`config.mk`:
```
export PLATFORM = asap7
export DESIGN_NAME = memset_stream_sequencer
export DESIGN_NICKNAME = d
export VERILOG_FILES = /design/src/rtl/memset_pkg.sv /design/src/rtl/memset_skid_fifo.sv /design/src/rtl/memset_stream_sequencer.sv
export SDC_FILE = /design/constraint.sdc
export NUM_CORES = 2
export LEC_CHECK = 0
export ABC_AREA = 1
export BUFFER_PORTS_ARGS = -buffer_cell BUFx2_ASAP7_75t_R
export CAP_MARGIN = 30
export CORE_MARGIN = 2.5
export CORE_UTILIZATION = 52
export CORNER = TC
export DETAILED_ROUTE_END_ITERATION = 8
export GPL_ROUTABILITY_DRIVEN = 0
export PLACE_DENSITY = 0.79
export RECOVER_POWER = 50
export SLEW_MARGIN = 20
export SYNTH_ARGS = -nofsm -noshare
export SYNTH_HDL_FRONTEND = slang
export SYNTH_SLANG_ARGS = --single-unit
```
`constraint.sdc`:
```
# times in ps, capacitances in fF
create_clock -name clk -period 380 [get_ports clk]
set_input_delay 76 -clock clk [delete_from_list [all_inputs] [get_ports clk]]
set_output_delay 76 -clock clk [all_outputs]
set_load 5 [all_outputs]
```
`src/rtl/memset_pkg.sv`:
```
// -----------------------------------------------------------------------------
// memset_pkg
//
// Shared definitions for the memset stream sequencer slice.
//
// Contents:
//   DATA_WIDTH_DEF   default beat width in bits (multiple of 8)
//   COUNT_WIDTH_DEF  default width of the beat-count CSR and job counters
//   BUF_DEPTH_DEF    output buffer depth; the buffer is built for exactly 2
//   state_e          job sequencer state encoding
// -----------------------------------------------------------------------------
package memset_pkg;

    localparam int unsigned DATA_WIDTH_DEF  = 512;
    localparam int unsigned COUNT_WIDTH_DEF = 32;
    localparam int unsigned BUF_DEPTH_DEF   = 2;

    // IDLE  : waiting for a start pulse
    // RUN   : accepting input beats until N have been taken
    // DRAIN : input closed, waiting for the buffer to empty downstream
    typedef enum logic [1:0] {
        IDLE  = 2'd0,
        RUN   = 2'd1,
        DRAIN = 2'd2
    } state_e;

endpackage

```
`src/rtl/memset_skid_fifo.sv`:
```
// -----------------------------------------------------------------------------
// memset_skid_fifo
//
// Two-entry register FIFO sitting between the fill datapath and the write
// streamer. Push and pop may occur in the same cycle; occupancy is tracked
// with a small counter and the entries are addressed by 1-bit pointers.
//
// Ports:
//   clk_i    clock, rising edge
//   rst_ni   asynchronous active-low reset; empties the FIFO and zeroes data
//   push_i   write data_i into the tail entry (ignored when full)
//   data_i   beat to store
//   pop_i    drop the head entry (ignored when empty)
//   full_o   both entries occupied
//   empty_o  no entries occupied
//   data_o   head entry contents
// -----------------------------------------------------------------------------
module memset_skid_fifo
    import memset_pkg::*;
#(
    parameter int unsigned DataWidth = DATA_WIDTH_DEF,
    parameter int unsigned Depth     = BUF_DEPTH_DEF
) (
    input  logic                 clk_i,
    input  logic                 rst_ni,
    input  logic                 push_i,
    input  logic [DataWidth-1:0] data_i,
    input  logic                 pop_i,
    output logic                 full_o,
    output logic                 empty_o,
    output logic [DataWidth-1:0] data_o
);

    logic [DataWidth-1:0] mem_q [2];
    logic                 wr_ptr_q;
    logic                 wr_ptr_d;
    logic                 rd_ptr_q;
    logic                 rd_ptr_d;
    logic [1:0]           count_q;
    logic [1:0]           count_d;
    logic                 do_push;
    logic                 do_pop;

    assign full_o  = (count_q == 2'(Depth));
    assign empty_o = (count_q == 2'd0);
    assign data_o  = mem_q[rd_ptr_q];

    // Guarding here keeps the occupancy counter consistent even if a caller
    // misbehaves; the sequencer never requests either illegal operation.
    assign do_push = push_i && !full_o;
    assign do_pop  = pop_i && !empty_o;

    always_comb begin
        wr_ptr_d = wr_ptr_q;
        rd_ptr_d = rd_ptr_q;
        count_d  = count_q;
        if (do_push) begin
            wr_ptr_d = ~wr_ptr_q;
        end
        if (do_pop) begin
            rd_ptr_d = ~rd_ptr_q;
        end
        case ({do_push, do_pop})
            2'b10:   count_d = count_q + 2'd1;
            2'b01:   count_d = count_q - 2'd1;
            default: count_d = count_q;
        endcase
    end

    always_ff @(posedge clk_i or negedge rst_ni) begin
        if (!rst_ni) begin
            mem_q[0] <= '0;
            mem_q[1] <= '0;
            wr_ptr_q <= 1'b0;
            rd_ptr_q <= 1'b0;
            count_q  <= 2'd0;
        end else begin
            if (do_push) begin
                mem_q[wr_ptr_q] <= data_i;
            end
            wr_ptr_q <= wr_ptr_d;
            rd_ptr_q <= rd_ptr_d;
            count_q  <= count_d;
        end
    end

    // Occupancy never exceeds the two physical entries.
    a_count_range: assert property (@(posedge clk_i) disable iff (!rst_ni)
        count_q <= 2'd2);

endmodule

```
`src/rtl/memset_stream_sequencer.sv`:
```
// -----------------------------------------------------------------------------
// memset_stream_sequencer
//
// Bounded-length stream stage behind the memset fill datapath. A start pulse
// with a non-zero beat count N opens a job: exactly N upstream beats are
// accepted, buffered in a 2-entry FIFO and forwarded unaltered downstream.
// The job closes when the N-th beat leaves the buffer, with busy dropping and
// a one-cycle done pulse on the same cycle. A start with N=0 completes
// immediately with a done pulse and no data movement.
//
// Handshakes: a transfer happens on a rising clk edge where valid and ready
// are both high on that interface. Upstream ready is a function of registered
// state only (FSM state, accept count, FIFO fullness), so there is no
// combinational path from ext_data_o_ready to ext_data_i_ready.
//
// Ports:
//   clk, rst_n                       clock / async active-low reset
//   ext_data_i_valid/_ready/_bits    beat stream from the fill datapath
//   ext_data_o_valid/_ready/_bits    beat stream to the write streamer
//   ext_csr_i_0                      beat count N sampled on start
//   ext_start_i                      job start pulse (ignored while busy)
//   ext_busy_o                       job in progress
//   ext_done_o                       one-cycle completion pulse
//   ext_beats_sent_o                 output transfers in current/last job
// -----------------------------------------------------------------------------
module memset_stream_sequencer
    import memset_pkg::*;
#(
    parameter int unsigned DataWidth  = DATA_WIDTH_DEF,
    parameter int unsigned CountWidth = COUNT_WIDTH_DEF,
    parameter int unsigned BufDepth   = BUF_DEPTH_DEF
) (
    input  logic                  clk,
    input  logic                  rst_n,
    input  logic                  ext_data_i_valid,
    output logic                  ext_data_i_ready,
    input  logic [DataWidth-1:0]  ext_data_i_bits,
    output logic                  ext_data_o_valid,
    input  logic                  ext_data_o_ready,
    output logic [DataWidth-1:0]  ext_data_o_bits,
    input  logic [CountWidth-1:0] ext_csr_i_0,
    input  logic                  ext_start_i,
    output logic                  ext_busy_o,
    output logic                  ext_done_o,
    output logic [CountWidth-1:0] ext_beats_sent_o
);

    localparam logic [CountWidth-1:0] CntOne = CountWidth'(1);

    state_e                state_q;
    state_e                state_d;
    logic [CountWidth-1:0] n_q;
    logic [CountWidth-1:0] n_d;
    logic [CountWidth-1:0] accepted_q;
    logic [CountWidth-1:0] accepted_d;
    logic [CountWidth-1:0] sent_q;
    logic [CountWidth-1:0] sent_d;
    logic                  done_q;
    logic                  done_d;

    logic                  buf_full;
    logic                  buf_empty;
    logic                  in_fire;
    logic                  out_fire;
    logic [CountWidth-1:0] accepted_inc;
    logic [CountWidth-1:0] sent_inc;

    // -------------------------------------------------------------------------
    // Output buffer
    // -------------------------------------------------------------------------
    memset_skid_fifo #(
        .DataWidth (DataWidth),
        .Depth     (BufDepth)
    ) u_buf (
        .clk_i   (clk),
        .rst_ni  (rst_n),
        .push_i  (in_fire),
        .data_i  (ext_data_i_bits),
        .pop_i   (out_fire),
        .full_o  (buf_full),
        .empty_o (buf_empty),
        .data_o  (ext_data_o_bits)
    );

    // -------------------------------------------------------------------------
    // Handshake qualification
    // -------------------------------------------------------------------------
    // Outside RUN the input stays closed so stray upstream beats are left
    // waiting rather than swallowed.
    assign ext_data_i_ready = (state_q == RUN) && (accepted_q < n_q) && !buf_full;
    assign ext_data_o_valid = !buf_empty;

    assign in_fire  = ext_data_i_valid && ext_data_i_ready;
    assign out_fire = ext_data_o_valid && ext_data_o_ready;

    assign accepted_inc = accepted_q + CntOne;
    assign sent_inc     = sent_q + CntOne;

    // -------------------------------------------------------------------------
    // Job sequencer: next-state and counter updates
    // -------------------------------------------------------------------------
    always_comb begin
        state_d    = state_q;
        n_d        = n_q;
        accepted_d = accepted_q;
        sent_d     = sent_q;
        done_d     = 1'b0;

        case (state_q)
            IDLE: begin
                if (ext_start_i) begin
                    sent_d = '0;
                    if (ext_csr_i_0 != '0) begin
                        n_d        = ext_csr_i_0;
                        accepted_d = '0;
                        state_d    = RUN;
                    end else begin
                        // Zero-length job: nothing to move, complete at once.
                        done_d = 1'b1;
                    end
                end
            end

            RUN: begin
                if (in_fire) begin
                    accepted_d = accepted_inc;
                    if (accepted_inc == n_q) begin
                        state_d = DRAIN;
                    end
                end
                // Pops during RUN can never be the last one: at most
                // accepted_q < N beats have entered the buffer so far.
                if (out_fire) begin
                    sent_d = sent_inc;
                end
            end

            DRAIN: begin
                if (out_fire) begin
                    sent_d = sent_inc;
                    if (sent_inc == n_q) begin
                        state_d = IDLE;
                        done_d  = 1'b1;
                    end
                end
            end

            default: begin
                state_d = IDLE;
            end
        endcase
    end

    always_ff @(posedge clk or negedge rst_n) begin
        if (!rst_n) begin
            state_q    <= IDLE;
            n_q        <= '0;
            accepted_q <= '0;
            sent_q     <= '0;
            done_q     <= 1'b0;
        end else begin
            state_q    <= state_d;
            n_q        <= n_d;
            accepted_q <= accepted_d;
            sent_q     <= sent_d;
            done_q     <= done_d;
        end
    end

    // busy and done both derive from registers updated on the same edge, so
    // the done pulse coincides with busy falling.
    assign ext_busy_o       = (state_q != IDLE);
    assign ext_done_o       = done_q;
    assign ext_beats_sent_o = sent_q;

    // -------------------------------------------------------------------------
    // Embedded properties
    // -------------------------------------------------------------------------
    // Every beat the buffer emits was accepted within this job.
    a_sent_le_accepted: assert property (@(posedge clk) disable iff (!rst_n)
        (state_q != IDLE) |-> (sent_q <= accepted_q));

    // The accept counter never runs past the latched job length.
    a_accepted_le_n: assert property (@(posedge clk) disable iff (!rst_n)
        (state_q != IDLE) |-> (accepted_q <= n_q));

    // Upstream is never offered ready while the buffer is full.
    a_no_ready_when_full: assert property (@(posedge clk) disable iff (!rst_n)
        buf_full |-> !ext_data_i_ready);

endmodule

```
==> results by group <==
Outcome
  • Status: finished, violations left
  • Failing checks: max-slew violations, negative setup slack

Critical path
  • R2R Setup Slk: -80 ps
  • R2R Path Start: accepted_q[15]
  • Worst setup SP type: flop
  • Crit. Startpoint: accepted_q[15]
  • Crit path largest cell delay: 71 ps
  • Cells along the critical path: BUFx3, AOI22x1, AND2x4, NAND2x2, OAI21x1, AOI21x1, OAI21x1, AOI21x1, BUFx3, BUFx6f, BUFx6f
  • Crit end category: primary output
  • Critical path class: flop to primary output
  • Maximum net fanout on the critical path: 3
  • Worst EP arrival: 396 ps
  • Slowest stage cell on the critical path: DFFASRHQNx1
  • Critical path required time: 304 ps

Floorplanning
  • Die area: 0.00204 mm²
  • I/O Pins: 1,097
  • Initial Util: 52.7%
  • # rows: 147
  • Die H: 45.2 µm
  • Die Width: 45.2 µm
  • Core Area: 0.00159 mm²

Yosys
  • Mapped Cells: 6,002
  • Combinational family with the most area after synthesis: simple AND/OR/NAND/NOR gates
  • Sequential share of the synthesized area: 50.9%
  • Distinct cells, synth: 35
  • Adder-cell share of the synthesized area: 0.125%
  • Syn Area/Cell: 0.140 µm²
  • Asr flop ratio synth: 100%
  • Post-synth top area cell: DFFASRHQNx1
  • Top cell type's share of synthesized area: 50.9%
  • Synth warnings: 1
  • Flops & latches, synth: 1,127
  • Post-Syn Area: 839 µm²
  • Post-synth top cells: NOR2x1 (1,694), AO21x1 (1,586), DFFASRHQNx1 (1,127)
  • Post-synthesis xor/xnor area fraction: 1.84%
  • Most frequent cell after synthesis: NOR2x1
  • Simple-Gate Fraction of Synth Area: 21.2%
  • Post-synthesis compound-gate area fraction: 18.7%
  • Main synth FF type: DFFASRHQNx1
  • Synth top area cells: DFFASRHQNx1 (51%), NOR2x1 (18%), AO21x1 (17%)

Global routing
  • Largest net degree at the start of global routing: 101
  • Total gr overflow: 0
  • First-pass GRT wire length: 41,400 µm
  • Total track usage: 16.2%
  • Vias in the first global route: 66,163

STA
  • Setup TNS: -85,325 ps
  • Relative slew slack: -24.0%
  • Final setup viols: 1,572
  • Slew @ Worst Pin: 397 ps
  • Final max-slew violation count: 230
  • RSZ-0062 raised after global routing: yes
  • Skew final: 19.6 ps
  • Fin crit period: 472 ps
  • Final Cycle Share: 124%
  • Final worst setup slack: -91.5 ps
  • Max Clk Rate: 2.12 GHz
  • Final count of hold timing violations: 0

CTS
  • Largest buffer count on any clock path: 3
  • Num CTS Buffers: 60
  • H-tree depth: 2
  • CTS tree: done
  • Clk slew on worst S/H paths: 18 ps
  • Clk sinks: 1,127
  • Clock latency on the worst-skew pair: 120 ps
  • Root Driver: BUFx8

Cells and area
  • Area delta synth->final: 42.9%
  • Final Util: 75.4%
  • Nets: 10,245
  • Layout cell share with drive strength beyond 1: 36.8%
  • Ant. Diodes: 0

Power
  • VDD IR max: 0.00817 V
  • P_leak: 0.994 µW
  • Pwr Density: 20,700 mW/mm²

Placed design
  • Hpwl dp: 18,600 µm
  • Port bufs: 1,096

Routing
  • Final WL: 31,800 µm
  • Via density: 7.58
  • Routed vias: 76,645
  • Pre-antenna DRT Iters: 6
  • 1st-iter DRT viols: 2,449
  • Antenna Violating Nets Remaining: 0
  • Avg WL per Cell: 3.14 µm
  • Residual DRC count: 0

Worst hold path
  • Worst Hold Class: input pin to flop
  • Hold_sp: ext_data_i_bits[466]

Job
  • Total of max-cap violations: 0
state kept, by name, summed over array words and instances, names as in the netlist:
name and cells:
accepted_q 32, u_buf.mem_q 1024, u_buf.count_q 2, u_buf.wr_ptr_q 1
ext_beats_sent_o 32, n_q 32, state_q 2, ext_done_o 1
u_buf.rd_ptr_q 1
stage by stage:
step | hold WS, ps | worst slack, ps | instance area (µm²) | power [µW] | std cells
after global routing | 0.810 | -114 | 1200 | 25300 | 10116
after CTS | 0.0236 | -102 | 1160 | 23700 | 10003
final | 8.11 | -91.5 | 1200 | 24800 | 10116
after floorplan | 54.8 | -24.8 | 896 | 15600 | 7128
after detailed placement | 64.7 | -36.9 | 998 | 18600 | 8639
after global placement | 63.0 | -31.7 | 998 | 18500 | 8639
where the power goes:
| part | leakage (µW) | switching (µW) | internal, µW |
|---|---|---|---|
| combinational | 0.735 | 7440 | 6910 |
| clock | 0.0406 | 1300 | 1390 |
| sequential | 0.218 | 1700 | 6070 |
path summary, 6_finish.rpt:
path | to | cells after the start
min | u_buf.mem_q[978] | 3
max reg2reg | u_buf.mem_q[746] | 17
max in group asynchronous | u_buf.mem_q[975] | 4
min reg2reg | ext_beats_sent_o[24] | 1
min in group asynchronous | u_buf.mem_q[565] | 3
max | ext_data_i_ready | 11
logic make-up (layout without fill, tap and decap cells):
family | Yosys count | count (layout)
AOI/OAI and AO/OA | 1734 | 1734
xor gates and xnor gates | 96 | 96
adders and majority gates | 8 | 8
buffers and inverters | 1048 | 3668
DFF | 1127 | 1127
other | 1 | 1127
and+or+nand+nor | 1988 | 1988
area by class of cell:
cell class | instances | area (µm²)
clock buffer | 96 | 24.8
clock inverter | 18 | 2.49
fill | 5271 | 392
inverter | 654 | 28.7
multi-input combinational | 3826 | 374
sequential | 1127 | 427
tap | 368 | 10.7
tie | 1127 | 49.3
timing repair buffer | 2900 | 281
worst max-delay path, delay by kind of cell, from the launching register on:
kind / cells / cell delay [ps]
compound gates: 5 / 79
buf+inv: 4 / 90
flops: 1 / 71
simple gates: 2 / 35
metal layers:
| metal | vias to the layer above | wire (µm) | GRT usage, % |
|---|---|---|---|
| M6 | 8 | 38 | 0.0119 |
| M3 | 9769 | 15400 | 32.9 |
| M1 | 25202 | - | - |
| M7 | - | 0 | 0 |
| M5 | 56 | 2040 | 5.43 |
| M2 | 40219 | 7720 | 32.3 |
| M4 | 1391 | 6570 | 8.96 |
placed cells by master (no fill, tap or decap), drive strengths merged, types with 27 or more instances in the layout:
cell type,Yosys,routed
NAND3,35,35
TIEHI,1,1127
AND2,43,43
AOI21,32,32
AND3,34,34
AO21,1586,1586
XNOR2,27,27
INV,654,669
DFFASRHQN,1127,1127
BUF,394,2996
XOR2,69,69
NAND2,135,135
NOR2,1697,1697
OAI21,67,67
what timing repair did:
action / 4_1_cts / 5_1_grt
hold endpoints to repair: 1085 / 1
pin swaps: 64 / 73
setup buffers: 53 / 65
hold buffers: 1097 / 1
endpoints found under the setup margin: 1568 / 1572
cloned: 102 / 67
gates resized for setup: 980 / 470
Note: power is estimated with default switching activity, not from simulation.
